**src/rtl/ram_sdp.sv**
```systemverilog
// ram_sdp -- simple dual-port RAM (one read port, one write port) with
// byte-lane write enables and a self-clearing sweep after reset.
//
// After reset the array is swept to all-zero, one address per edge, before
// any request is accepted. o_ready reports that the sweep has finished.
//
// Optional feature: define RAM_SDP_BYPASS_EN to make a same-address
// read/write collision return the merged (new-data) word. Without it the
// read returns the word stored before the write (read-first).
module ram_sdp #(
  parameter int WORD_SIZE    = 16,
  parameter int ADDR_WIDTH   = 5,
  parameter int READ_LATENCY = 1
) (
  input  logic                    i_CLK,
  input  logic                    i_RST,
  input  logic                    i_read_en,
  input  logic [ADDR_WIDTH-1:0]   i_read_addr,
  input  logic                    i_write_en,
  input  logic [ADDR_WIDTH-1:0]   i_write_addr,
  input  logic [WORD_SIZE/8-1:0]  i_write_be,
  input  logic [WORD_SIZE-1:0]    i_write_data,
  output logic [WORD_SIZE-1:0]    o_read_data,
  output logic                    o_read_valid,
  output logic                    o_ready
);

  localparam int MEM_SIZE  = 2 ** ADDR_WIDTH;
  localparam int NUM_LANES = WORD_SIZE / 8;

  // Reject word widths that cannot be split into whole byte lanes.
  if (((WORD_SIZE % 8) != 0) || (WORD_SIZE < 8)) begin : g_bad_word_size
    $error("ram_sdp: WORD_SIZE must be a non-zero multiple of 8");
  end

  // Only one- and two-stage read pipelines exist.
  if ((READ_LATENCY != 1) && (READ_LATENCY != 2)) begin : g_bad_latency
    $error("ram_sdp: READ_LATENCY must be 1 or 2");
  end

  typedef enum logic {
    CLEAR = 1'b0,
    READY = 1'b1
  } state_t;

  state_t                  state;
  logic [ADDR_WIDTH-1:0]   sweep_addr;
  logic [WORD_SIZE-1:0]    mem [MEM_SIZE];

  logic                    read_accept;
  logic                    write_accept;
  logic [WORD_SIZE-1:0]    read_word;

  logic                    stage_valid;
  logic [WORD_SIZE-1:0]    stage_data;

  // Requests are only honoured once the clear sweep has completed.
  assign read_accept  = i_read_en  && o_ready;
  assign write_accept = i_write_en && o_ready;

  // Sweep controller: walk every address once after reset, then stay ready.
  always_ff @(posedge i_CLK) begin
    if (i_RST) begin
      state      <= CLEAR;
      sweep_addr <= '0;
      o_ready    <= 1'b0;
    end else begin
      case (state)
        CLEAR: begin
          sweep_addr <= sweep_addr + 1'b1;
          if (&sweep_addr) begin
            state   <= READY;
            o_ready <= 1'b1;
          end
        end
        READY: begin
          state   <= READY;
          o_ready <= 1'b1;
        end
        default: begin
          state      <= CLEAR;
          sweep_addr <= '0;
          o_ready    <= 1'b0;
        end
      endcase
    end
  end

  // Array write port: zero fill during the sweep, byte-masked writes once ready.
  always_ff @(posedge i_CLK) begin
    if (!i_RST) begin
      if (state == CLEAR) begin
        mem[sweep_addr] <= '0;
      end else if (write_accept) begin
        for (int lane = 0; lane < NUM_LANES; lane++) begin
          if (i_write_be[lane]) begin
            mem[i_write_addr][lane*8 +: 8] <= i_write_data[lane*8 +: 8];
          end
        end
      end
    end
  end

  // Word sampled at acceptance; collision handling depends on the bypass build.
  always_comb begin
    read_word = mem[i_read_addr];
`ifdef RAM_SDP_BYPASS_EN
    if (write_accept && (i_write_addr == i_read_addr)) begin
      for (int lane = 0; lane < NUM_LANES; lane++) begin
        if (i_write_be[lane]) begin
          read_word[lane*8 +: 8] = i_write_data[lane*8 +: 8];
        end
      end
    end
`endif
  end

  if (READ_LATENCY == 2) begin : g_lat2
    logic                 s1_valid;
    logic [WORD_SIZE-1:0] s1_data;

    // First read stage: capture the sampled word so later writes cannot touch it.
    always_ff @(posedge i_CLK) begin
      if (i_RST) begin
        s1_valid <= 1'b0;
        s1_data  <= '0;
      end else begin
        s1_valid <= read_accept;
        if (read_accept) begin
          s1_data <= read_word;
        end
      end
    end

    assign stage_valid = s1_valid;
    assign stage_data  = s1_data;
  end else begin : g_lat1
    assign stage_valid = read_accept;
    assign stage_data  = read_word;
  end

  // Output register: pulse valid per completed read, hold data between reads.
  always_ff @(posedge i_CLK) begin
    if (i_RST) begin
      o_read_valid <= 1'b0;
      o_read_data  <= '0;
    end else begin
      o_read_valid <= stage_valid;
      if (stage_valid) begin
        o_read_data <= stage_data;
      end
    end
  end

endmodule

```
**config.mk**
```make
export PLATFORM = ihp-sg13g2
export DESIGN_NAME = ram_sdp
export DESIGN_NICKNAME = d
export VERILOG_FILES = /design/src/rtl/ram_sdp.sv
export SDC_FILE = /design/constraint.sdc
export NUM_CORES = 1
export LEC_CHECK = 0
export ABC_CLOCK_PERIOD_IN_PS = 3700
export BUFFER_PORTS_ARGS = -buffer_cell sg13g2_buf_2
export CORE_ASPECT_RATIO = 0.75
export CORE_MARGIN = 20
export CORE_UTILIZATION = 45
export DETAILED_ROUTE_END_ITERATION = 8
export SLEW_MARGIN = 20
export SYNTH_ARGS = -nofsm -noshare
export SYNTH_HDL_FRONTEND = slang
export SYNTH_SLANG_ARGS = --single-unit
```
**constraint.sdc**
```tcl
create_clock -name i_CLK -period 3.7 [get_ports i_CLK]
set_clock_uncertainty 0.1 [all_clocks]
set_input_delay 0.37 -clock i_CLK [delete_from_list [all_inputs] [get_ports i_CLK]]
set_output_delay 0.37 -clock i_CLK [all_outputs]
set_load 0.01 [all_outputs]
```
# Word-level counts from Yosys, hierarchy flattened
# Memories as Yosys holds them, arrays and structs flattened. A register that Yosys moved wholly into a read port is not among the register bits.
# Index checks and enable logic that the tools add are counted.
# word_totals
regBits	8
ramBits	512
wordCells	32
memories	1
# memory_table
name	depth	width	rd	rd_ports_with_merged_regs	write_ports	line	source
mem	32	16	1	1	1	48	logic [WORD_SIZE-1:0] mem [MEM_SIZE];
# op_classes
addsub	1
n_eq_ne	1
muxes	20
n_bitwise	1
n_reduce_logical	4
# op_table
operator	count
$mux W16	1
$reduce_or A16 Y1	1
$mux W1	15
$add A5 B1 Y5 const B	1
$mux W5	1
$reduce_and A5 Y1	1
$pmux W1 S2	2
$logic_and A1 B1 Y1	2
$mux W2	1
$ne A2 B2 Y1 const B	1
$not A1 Y1	1

# Logic depth before layout (Yosys ltp)
# Gate-level depths: netlist (run 1).
# logic_depth
depth_word	7
ltp_mapped	10
mapped_depth_nobuf	5

# Worst setup path after synthesis (run 1)
# Ideal clock, no wire load.
# synth_path
kind	input to register
start	input i_RST
end	memory mem[15][0]
setup_time_ps	122
t_arrival_ps	1380
required_time_ps	3478
path_slack_ps	2098
stages	9
n_path_buf	5
path_cell_list	buf_2 nor4_2 buf_8 mux2_2 buf_8 buf_16 nand3_1 buf_4 mux2_1
# synth_via
elab_chain_len	4
elab_cells_between_ends	10
# synth_lines
item	line	source
start, declared	16	input logic i_RST,
$mux W1	91	if (!i_RST) begin
$mux W1 (not written as such)	97	mem[i_write_addr][lane*8 +: 8] <= i_write_data[lane*8 +: 8];
$reduce_or A16 Y1 (no line)	--	
$mux W16 (no line) (tied with other cells)	--	
end, declared	48	
# Parallel ways exist; a longest one is shown, timed or not.

# Worst setup path in the final report (run 1)
# layout_path
start	register state
end	memory mem[28][13]
# layout_via
elab_chain_len	5
elab_cells_between_ends	13
# layout_lines
item	line	source
start, declared	46	state_t state;
start signal, assigned	64	state <= CLEAR;
start signal, assigned	72	state <= READY;
start signal, assigned	77	state <= READY;
$mux W1	92	if (state == CLEAR) begin
$mux W1	91	
$mux W1 (not written as such)	97	
$reduce_or A16 Y1 (no line)	--	
$mux W16 (no line) (tied with other cells)	--	
# Parallel ways exist; a longest one is shown, timed or not.

==> out/summary.txt, run 1 <==
Worst-Skew Late Latency -> 0.33 ns
Slew headroom -> 70.26%
Io pins -> 50
Slowest stage delay, CP -> 0.59 ns
Height of the die -> 319.7 microns
Fin cells -> 2361
CTS H-Tree Depth -> 4
Metal3 wire len -> 41920 microns
Per-cell routed wire length -> 36.28 microns
Initial antenna violation count -> 0
Achievable Freq -> 0.4069 GHz
Post-synthesis sequential area ratio -> 55.93%
TritonCTS clock tree -> built
CP dominant cell by count -> buf_1
Simple-gate area share of the yosys netlist -> 3.935%
Synth top cells by count -> 536 x dfrbpq_1, 535 x mux2_1, 132 x mux4_1
Main combinational cell family by area after synthesis -> multiplexers
Final worst-path cycle share -> 66.43%
CP top delay family -> simple AND/OR/NAND/NOR gates
Pleak -> 3428 nW
CP required -> 3.81 ns
Worst r2r src -> state$_SDFF_PP0_
Post-synth cell types -> 30
Placed insts -> 2263
Synth top area cells -> dfrbpq_1 56%, mux2_1 21%, mux4_1 11%
Failing checks -> max-fanout violations
Placement Setup Slack -> 1.012 ns
Iter 0 DRT Violations -> 636
Syn. warnings -> 1
Number of gates resized after cts -> 0
Worst R2R End -> mem[28][13]$_DFFE_PP_
Worst Hold Path Cells -> 2
Buf/Inv on CP -> 3
Crit end category -> flop
Mux cell area share after synthesis -> 31.69%
Top_reg_cell synth -> dfrbpq_1
Max-slew violations -> 0
HPWL after DPL -> 63160 microns
Final Hold Fails -> 0
RSZ-0062 raised after global routing -> false
Metal4 Wirelength -> 1087 microns
Die area -> 132000 sq um
Setup bufs post-CTS -> 0
GRT overflow -> 0
Worst EP arrival -> 2.56 ns
Initial Util -> 45.67%
Slew @ Worst Pin -> 0.7457 ns
Area delta synth->final -> 14.80%
Gp weighted congestion -> 0.4531
Hold path start -> i_RST
R2R depth -> 7
Most instantiated library cell after synthesis -> dfrbpq_1
XOR/XNOR Fraction of Synth Area -> 0.1237%
Post-Syn Instances -> 1733
Metal2 wire length -> 42640 microns
CTS Root Buffer Type -> buf_16
Tap cells -> 0
Critical-path cell list -> inv_4 > nor4_2 > mux2_2 > buf_1 > buf_1 > nand3_1 > mux2_1
Hold Path End -> o_read_valid$_SDFF_PP0_
CP Launch Type -> flop
TritonCTS Buffers -> 84
DRT Pass-1 Iters -> 4
Nets -> 2381
Clock-pin slew on the worst setup and hold paths -> 0.02 ns
Largest net degree at the start of global routing -> 17
Compound-Gate Fraction of Synth Area -> 1.836%
Global-route wire length before repair -> 127200 microns
Outcome -> finished, violations left
CTS Sinks -> 536
Core area -> 102800 sq um
Max Cap Violations -> 0
Share of layout cells above drive strength 1 -> 6.780%
Clk buf depth -> 3
CP Class -> flop to flop
Hold_buf cts -> 0
Post-Syn Area -> 46940 sq um
# setup viols final -> 0
Overall via count from detail_route -> 14.40k
Min Tclk post-route -> 2.458 ns
Max VDD drop -> 3945 uV
Seq cells post-synth -> 536
Chip width -> 413.0 microns
Power Dens Cells -> 257.8 nW/um^2
Total negative slack -> 0 ns
Port Buf Inserts -> 49
Post-route ant nets -> 0
Worst Hold Class -> input port to flop
Total power -> 13.90 mW
Setup WS post-layout -> 1.242 ns
Vias in the first global route -> 16.15k
DR vias/cell -> 6.098
Max-fanout violation count -> 1
FF-to-FF setup slack -> 1.24 ns
GRT Resource Usage Total -> 8.379%
Syn avg cell area -> 27.09 sq um
Routed WL -> 85670 microns
Crit path max fanout -> 8
Crit path max-delay cell type -> nand3_1
DR DRC count -> 0
Row count -> 73
Dominant cell type by area after synthesis -> dfrbpq_1
Yosys top cell area share -> 55.93%
==> sequential cells by signal, summed over array words and instances (netlist names) <==
| name | count |
|---|---|
| sweep_addr | 5 |
| o_read_valid | 1 |
| o_read_data | 16 |
| o_ready | 1 |
| mem | 512 |
| state | 1 |
==> routing by layer <==
layer,GRT usage (%),up-vias,share of wire (%)
Metal2,18.57,6683,50
Metal3,15.20,139,49
Metal4,0.01588,4,1.3
Metal5,0,-,0.028
Metal1,-,7571,-
==> through the flow <==
step	cell area, sq um	hold WS, ns	utilization [%]
after detailed placement	49490	0.2093	48.15
after floorplan	50830	0.1987	-
after global placement	49490	0.2082	48.15
after global routing	53890	0.05657	52.43
after CTS	53890	0.05466	52.43
final	53890	0.1151	52.43
==> kinds of logic after synthesis <==
logic type / after synthesis
muxes: 674
AOI/OAI and AO/OA: 82
buffers and inverters: 227
and+or+nand+nor: 209
other: 1
xor gates and xnor gates: 4
DFF: 536
==> where the power goes <==
| group | switching, mW | internal [mW] |
|---|---|---|
| registers | 0.00269 | 7.86 |
| clock network | 1.80 | 3.80 |
| logic | 0.218 | 0.212 |
| total | 2.02 | 11.9 |
==> layout by cell type (no fill, tap or decap), types with 17 or more instances in the layout <==
cell | synthesis | layout
mux2_1 | 535 | 535
nand2_1 | 28 | 28
buf_16 | 5 | 97
tiehi | 1 | 536
nand3_1 | 82 | 82
dfrbpq_1 | 536 | 536
buf_1 | 16 | 162
nand2b_1 | 28 | 28
and2_1 | 19 | 19
nor2_1 | 19 | 19
o21ai_1 | 51 | 51
nor3_1 | 17 | 17
mux4_1 | 132 | 132
buf_2 | 64 | 52
==> worst max path at each step <==
| stage | startpoint | slack [ns] | endpoint | cells past startpoint |
|---|---|---|---|---|
| 2_1_floorplan | i_RST | 2.10 | mem[15][0]$_DFFE_PP_ | 9 |
| 3_3_place_gp | i_write_en | 1.05 | mem[28][14]$_DFFE_PP_ | 8 |
| 3_5_place_dp | i_write_en | 1.01 | mem[28][13]$_DFFE_PP_ | 8 |
| 4_1_cts | state$_SDFF_PP0_ | 1.13 | mem[16][15]$_DFFE_PP_ | 7 |
| 5_1_grt | state$_SDFF_PP0_ | 0.96 | mem[28][8]$_DFFE_PP_ | 7 |
| 6_report | state$_SDFF_PP0_ | 1.24 | mem[28][13]$_DFFE_PP_ | 7 |
==> area by class of cell <==
type	count	area [sq um]
tie	536	3890
inverter	8	48.99
fill	5235	48890
clock buffer	97	4400
multi-input combinational	969	17640
timing repair buffer	214	1647
antenna	1	5.443
sequential	536	26260
No activity file was read; power rests on OpenSTA's default activity.
==> run 2: changes to the inputs <==
--- a/config.mk
+++ b/config.mk
@@ -5,12 +5,13 @@
 export SDC_FILE = /design/constraint.sdc
 export NUM_CORES = 1
 export LEC_CHECK = 0
-export ABC_CLOCK_PERIOD_IN_PS = 3700
+export ABC_CLOCK_PERIOD_IN_PS = 2000
 export BUFFER_PORTS_ARGS = -buffer_cell sg13g2_buf_2
 export CORE_ASPECT_RATIO = 0.75
 export CORE_MARGIN = 20
 export CORE_UTILIZATION = 45
 export DETAILED_ROUTE_END_ITERATION = 8
+export PLACE_DENSITY = 0.65
 export SLEW_MARGIN = 20
 export SYNTH_ARGS = -nofsm -noshare
 export SYNTH_HDL_FRONTEND = slang
==> constraint.sdc (replaced) <==
create_clock -name i_CLK -period 2 [get_ports i_CLK]
set_clock_uncertainty 0.1 [all_clocks]
set_input_delay 0.2 -clock i_CLK [delete_from_list [all_inputs] [get_ports i_CLK]]
set_output_delay 0.2 -clock i_CLK [all_outputs]
set_load 0.01 [all_outputs]
==> out/summary.txt, run 2 (synthesized netlist as in run 1, its figures left out) <==
Gp weighted congestion -> 0.4533 (was 0.4531)
Chip width -> 413.0 microns (unchanged)
Core area -> 102800 sq um (unchanged)
Initial Util -> 45.67% (unchanged)
Multi-input gate area -> 17650 sq um (was 17640 sq um)
Commonest cells after routing, fill and taps aside -> 536 x dfrbpq_1, 536 x tiehi, 535 x mux2_1, 132 x mux4_1, 118 x buf_1 (was 536 x dfrbpq_1, 536 x tiehi, 535 x mux2_1, 162 x buf_1, 132 x mux4_1)
Die area -> 132000 sq um (unchanged)
TritonCTS Buffers -> 84 (unchanged)
Worst EP arrival -> 2.00 ns (was 2.56 ns)
Switching share of power -> 14.68% (was 14.55%)
Per-cell routed wire length -> 35.49 microns (was 36.28 microns)
Placement Setup Slack -> -0.1057 ns (was 1.012 ns)
Clk buf depth -> 3 (unchanged)
DRT Pass-1 Iters -> 4 (unchanged)
CP Launch Type -> flop (unchanged)
Slew @ Worst Pin -> 0.6381 ns (was 0.7457 ns)
Outcome -> finished, violations left (unchanged)
Nets -> 2480 (was 2381)
Fill cells -> 5087 (was 5235)
GRT Resource Usage Total -> 8.569% (was 8.379%)
Comb pwr share -> 3.2% (was 3.1%)
Crit path max fanout -> 8 (unchanged)
Net switching power -> 3.783 mW (was 2.021 mW)
Final worst-path cycle share -> 94.77% (was 66.43%)
GRT overflow -> 0 (unchanged)
Max Cap Violations -> 0 (unchanged)
HPWL after DPL -> 64630 microns (was 63160 microns)
Area delta synth->final -> 18.49% (was 14.80%)
Initial antenna violation count -> 2 (was 0)
Register area -> 26260 sq um (unchanged)
Global-route wire length before repair -> 130200 microns (was 127200 microns)
DR DRC count -> 0 (unchanged)
Pleak -> 3372 nW (was 3428 nW)
CTS Root Buffer Type -> buf_16 (unchanged)
Number of inserted diodes -> 0 (was 1)
Io pins -> 50 (unchanged)
Vias in the first global route -> 16.44k (was 16.15k)
# setup viols final -> 0 (unchanged)
Share of layout cells above drive strength 1 -> 12.36% (was 6.780%)
Largest registers -> mem (512), o_read_data (16), sweep_addr (5) (unchanged)
CTS Sinks -> 536 (unchanged)
Max-slew violations -> 0 (unchanged)
Achievable Freq -> 0.5276 GHz (was 0.4069 GHz)
Number of flip-flops in the largest register -> 512 (unchanged)
CP Class -> flop to flop (unchanged)
CP required -> 2.11 ns (was 3.81 ns)
Max-fanout violation count -> 1 (unchanged)
Power Dens Cells -> 463.4 nW/um^2 (was 257.8 nW/um^2)
Largest register by flop count -> mem (unchanged)
Total power -> 25.78 mW (was 13.90 mW)
Routed WL -> 87260 microns (was 85670 microns)
Worst Hold Class -> input port to flop (unchanged)
Crit end category -> flop (unchanged)
Setup WS post-layout -> 0.1045 ns (was 1.242 ns)
Min Tclk post-route -> 1.896 ns (was 2.458 ns)
CTS H-Tree Depth -> 4 (unchanged)
Fin util -> 54.12% (was 52.43%)
Final Hold Fails -> 0 (unchanged)
Post-route ant nets -> 0 (unchanged)
TritonCTS clock tree -> built (unchanged)
RSZ-0062 raised after global routing -> false (unchanged)
Max VDD drop -> 6698 uV (was 3945 uV)
Iter 0 DRT Violations -> 537 (was 636)
Failing checks -> max-fanout violations (unchanged)
Pint -> 21.99 mW (was 11.87 mW)
Slew headroom -> 74.55% (was 70.26%)
Height of the die -> 319.7 microns (unchanged)
Worst-Skew Late Latency -> 0.33 ns (about the same)
Area after DPL -> 51130 sq um (was 49490 sq um)
Clock share of power -> 40.4% (was 40.3%)
Clock-pin slew on the worst setup and hold paths -> 0.02 ns (about the same)
Largest net degree at the start of global routing -> 17 (unchanged)
Overall via count from detail_route -> 14.69k (was 14.40k)
Final Cell Area -> 55630 sq um (was 53890 sq um)
Tap cells -> 0 (unchanged)
Port Buf Inserts -> 49 (unchanged)
Row count -> 73 (unchanged)
Sequential Power Share -> 56.4% (was 56.6%)
DR vias/cell -> 5.972 (was 6.098)
==> run 2: area by class of cell <==
type / count / share of cell area [%]
Multi-Input combinational cell: 969 / 31.72
Clock buffer: 97 / 7.910
Inverter: 8 / 0.08807
Timing Repair Buffer: 313 / 6.083
Tie cell: 536 / 6.993
Sequential cell: 536 / 47.20
==> run 2: power groups by stage <==
stage               Sequential (mW)  Clock (mW)  Combinational (mW)
CTS                            14.5        10.5               0.814
floorplan                      14.7           0               0.695
global route                   14.5        10.9               0.892
finish                         14.5        10.4               0.829
global placement               14.7           0               0.810
detailed placement             14.7           0               0.812
==> run 2: repair_timing <==
| action | in CTS | in global routing |
|---|---|---|
| resized for setup | 0 | 1 |
| endpoints found under the setup margin | 14 | 66 |
| pin swaps | 2 | 4 |
| hold buffers | 0 | 0 |
| setup buffers | 2 | 5 |
==> run 2: final timing paths <==
check                                  to  cells after the start            startpoint  slack (ns)
hold / removal    o_read_valid$_SDFF_PP0_                      3             i_read_en        0.05
setup reg to reg     mem[20][4]$_DFFE_PP_                      7  o_ready$_SDFFE_PP0P_        0.10
hold reg to reg      mem[24][0]$_DFFE_PP_                      1  mem[24][0]$_DFFE_PP_        0.21
setup / recovery     mem[20][4]$_DFFE_PP_                      7  o_ready$_SDFFE_PP0P_        0.10
==> run 2: per-layer routing <==
metal | GRT usage (%) | vias up | wire length [microns]
Metal1 | - | 7769 | -
Metal2 | 19.36 | 6796 | 43780
Metal3 | 15.22 | 116 | 42210
Metal4 | 0.05716 | 4 | 1245
Metal5 | 0 | - | 30
==> run 2: through the flow <==
stage,hold slack [ns],TNS (ns),std cells
3_5_place_dp,0.2093,-2.100,2355
6_report,0.05449,0,2459
3_3_place_gp,0.2083,-2.307,2355
5_1_grt,0.02357,0,2459
2_1_floorplan,0.1987,0,2268
4_1_cts,0.006662,0,2454
==> run 2: critical path, cell delays in order (launching register included) <==
cell and delay, ns:
dfrbpq_1 0.21, nand2_2 0.06, nor4_2 0.24, buf_8 0.15, buf_2 0.14, mux2_2 0.19, nand3_1 0.45, mux2_1 0.23
==> run 3: changes to the inputs <==
--- a/config.mk
+++ b/config.mk
@@ -7,11 +7,13 @@
 export LEC_CHECK = 0
 export ABC_CLOCK_PERIOD_IN_PS = 2000
 export BUFFER_PORTS_ARGS = -buffer_cell sg13g2_buf_2
+export CELL_PAD_IN_SITES_DETAIL_PLACEMENT = 1
+export CELL_PAD_IN_SITES_GLOBAL_PLACEMENT = 2
 export CORE_ASPECT_RATIO = 0.75
 export CORE_MARGIN = 20
-export CORE_UTILIZATION = 45
+export CORE_UTILIZATION = 44
 export DETAILED_ROUTE_END_ITERATION = 8
-export PLACE_DENSITY = 0.65
+export PLACE_DENSITY_LB_ADDON = 0.1
 export SLEW_MARGIN = 20
 export SYNTH_ARGS = -nofsm -noshare
 export SYNTH_HDL_FRONTEND = slang
==> constraint.sdc (replaced) <==
create_clock -name i_CLK -period 2 [get_ports i_CLK]
set_clock_uncertainty 0.1 [all_clocks]
set_input_delay 0 -clock i_CLK [delete_from_list [all_inputs] [get_ports i_CLK]]
set_output_delay 0 -clock i_CLK [all_outputs]
set_load 0.01 [all_outputs]
==> out/summary.txt, run 3 (synthesized netlist as in run 1, its figures left out) <==
Clock share of power -> 40.4% (about the same)
Max Cap Violations -> 0 (unchanged)
Final hold slack -> 0.04070 ns (was 0.05449 ns)
Comb pwr share -> 3.3% (was 3.2%)
Overall via count from detail_route -> 14.89k (was 14.69k)
Failing checks -> max-fanout violations (unchanged)
Final Cell Area -> 55460 sq um (was 55630 sq um)
R2R depth -> 8 (was 7)
Worst r2r src -> state$_SDFF_PP0_ (was o_ready$_SDFFE_PP0P_)
Critical-path cell list -> inv_4 > nor4_2 > buf_2 > mux2_2 > buf_1 > nand3_1 > buf_2 > mux2_1 (was nand2_2 > nor4_2 > buf_8 > buf_2 > mux2_2 > nand3_1 > mux2_1)
Iter 0 DRT Violations -> 464 (was 537)
Routed WL -> 92570 microns (was 87260 microns)
Pint -> 22.00 mW (was 21.99 mW)
Crit path max fanout -> 8 (unchanged)
Initial antenna violation count -> 0 (was 2)
Post-route ant nets -> 0 (unchanged)
# setup viols final -> 0 (unchanged)
Worst EP arrival -> 1.98 ns (was 2.00 ns)
Per-cell routed wire length -> 37.52 microns (was 35.49 microns)
Clk buf depth -> 3 (unchanged)
Achievable Freq -> 0.5356 GHz (was 0.5276 GHz)
Stages on the worst setup path -> 8 (was 7)
Height of the die -> 322.9 microns (was 319.7 microns)
CP Class -> flop to flop (unchanged)
Crit path max-delay cell type -> dfrbpq_1 (was nand3_1)
Total negative slack -> 0 ns (unchanged)
Clock-pin slew on the worst setup and hold paths -> 0.02 ns (about the same)
Core area -> 105400 sq um (was 102800 sq um)
Port Buf Inserts -> 49 (unchanged)
Setup crit start -> state$_SDFF_PP0_ (was o_ready$_SDFFE_PP0P_)
Final worst-path cycle share -> 93.35% (was 94.77%)
Row count -> 74 (was 73)
Number of inserted diodes -> 0 (unchanged)
CTS H-Tree Depth -> 4 (unchanged)
DRT Pass-1 Iters -> 5 (was 4)
Metal2 wire length -> 46800 microns (was 43780 microns)
Share of layout cells above drive strength 1 -> 11.92% (was 12.36%)
TritonCTS Buffers -> 84 (unchanged)
Max-slew violations -> 0 (unchanged)
HPWL after DPL -> 67900 microns (was 64630 microns)
Worst Hold Class -> input port to flop (unchanged)
Largest register by flop count -> mem (unchanged)
CTS Root Buffer Type -> buf_16 (unchanged)
Area after DPL -> 50620 sq um (was 51130 sq um)
Number of flip-flops in the largest register -> 512 (unchanged)
Min Tclk post-route -> 1.867 ns (was 1.896 ns)
GRT Resource Usage Total -> 8.976% (was 8.569%)
Nets -> 2488 (was 2480)
RSZ-0062 raised after global routing -> false (unchanged)
Pleak -> 3323 nW (was 3372 nW)
CP Launch Type -> flop (unchanged)
Area delta synth->final -> 18.15% (was 18.49%)
TritonCTS clock tree -> built (unchanged)
Commonest cells after routing, fill and taps aside -> 536 x dfrbpq_1, 536 x tiehi, 535 x mux2_1, 142 x buf_2, 132 x mux4_1 (was 536 x dfrbpq_1, 536 x tiehi, 535 x mux2_1, 132 x mux4_1, 118 x buf_1)
Initial Util -> 44.54% (was 45.67%)
Crit end category -> flop (unchanged)
Power Dens Cells -> 465.9 nW/um^2 (was 463.4 nW/um^2)
Tap cells -> 0 (unchanged)
CP top delay family -> buffers and inverters (was simple AND/OR/NAND/NOR gates)
Final Hold Fails -> 0 (unchanged)
Slew headroom -> 74.48% (was 74.55%)
CP dominant cell by count -> buf_2
Metal4 Wirelength -> 1184 microns (was 1245 microns)
DR vias/cell -> 6.034 (was 5.972)
Io pins -> 50 (unchanged)
Metal3 wire len -> 44580 microns (was 42210 microns)
Buf/Inv on CP -> 4 (was 2)
DR DRC count -> 0 (unchanged)
Max-fanout violation count -> 1 (unchanged)
Worst Hold Path Cells -> 3 (unchanged)
Sequential Power Share -> 56.3% (was 56.4%)
Net switching power -> 3.839 mW (was 3.783 mW)
CP required -> 2.11 ns (about the same)
Slew @ Worst Pin -> 0.6398 ns (was 0.6381 ns)
Chip width -> 417.2 microns (was 413.0 microns)
CTS Sinks -> 536 (unchanged)
Switching share of power -> 14.86% (was 14.68%)
Worst-Skew Late Latency -> 0.33 ns (about the same)
Slowest stage delay, CP -> 0.25 ns (was 0.45 ns)
Outcome -> finished, violations left (unchanged)
Gp weighted congestion -> 0.4531 (was 0.4533)
GRT overflow -> 0 (unchanged)
Largest registers -> mem (512), o_read_data (16), sweep_addr (5) (unchanged)
Largest net degree at the start of global routing -> 17 (unchanged)
Vias in the first global route -> 16.99k (was 16.44k)
Die area -> 134700 sq um (was 132000 sq um)
Max VDD drop -> 12080 uV (was 6698 uV)
Hold path start -> i_write_data[1] (was i_read_en)
Total power -> 25.84 mW (was 25.78 mW)
Global-route wire length before repair -> 136700 microns (was 130200 microns)
[run 3: cell count changes in the layout (fill, tap and decap cells not counted), moves of 6 or more]
cell           previous run  this run
buf_2                   114       142
buf_4                    46        18
dlygate4sd3_1             0        20
buf_8                    35        19
and2_1                   18        12
and2_2                    1         7
[run 3: layout make-up]
class / instances / area [sq um]
fill: 6059 / 49940
sequential: 536 / 26260
multi-input combinational: 969 / 17660
clock buffer: 97 / 4400
tie: 536 / 3890
timing repair buffer: 321 / 3210
inverter: 8 / 48.99
[run 3: worst register-to-register path: stages (launching register included)]
cell,delay (ns)
dfrbpq_1,0.25
inv_4,0.05
nor4_2,0.23
buf_2,0.17
mux2_2,0.24
buf_1,0.19
nand3_1,0.09
buf_2,0.22
mux2_1,0.21
[run 3: final timing paths]
check	to	slack [ns]
setup / recovery	mem[11][7]$_DFFE_PP_	0.13
hold / removal	mem[20][1]$_DFFE_PP_	0.04
setup reg to reg	mem[11][7]$_DFFE_PP_	0.13
hold reg to reg	mem[18][3]$_DFFE_PP_	0.21
[run 3: power groups by stage]
stage                     clock [mW]  combinational [mW]  sequential (mW)
after floorplan                    0               0.695             14.7
after global placement             0               0.812             14.7
after detailed placement           0               0.818             14.7
after CTS                       10.6               0.837             14.5
after global routing            10.9               0.921             14.5
final                           10.4               0.849             14.5
[run 3: repair_timing]
item | 4_1_cts | 5_1_grt
resized for setup | 1 | 11
hold buffers | 17 | 3
pin swaps | 0 | 4
endpoints found under the setup margin | 7 | 243
endpoints found under the hold margin | 57 | 17
setup buffers | 0 | 6
[run 3: metal layers]
metal	share of wire, %	global-route usage [%]	vias up
Metal5	0	0	-
Metal4	1.3	0.06568	0
Metal3	48	15.92	91
Metal2	51	20.30	7002
Metal1	-	-	7792
[run 3: per-stage QoR]
step / std cells / worst slack, ns / utilization [%]
6_report: 2467 / 0.1331 / 52.62
5_1_grt: 2467 / 0.004474 / 52.62
4_1_cts: 2458 / 0.008285 / 52.46
3_5_place_dp: 2344 / -0.009104 / 48.02
3_3_place_gp: 2344 / 0.03698 / 48.02
2_1_floorplan: 2268 / 0.5156 / -
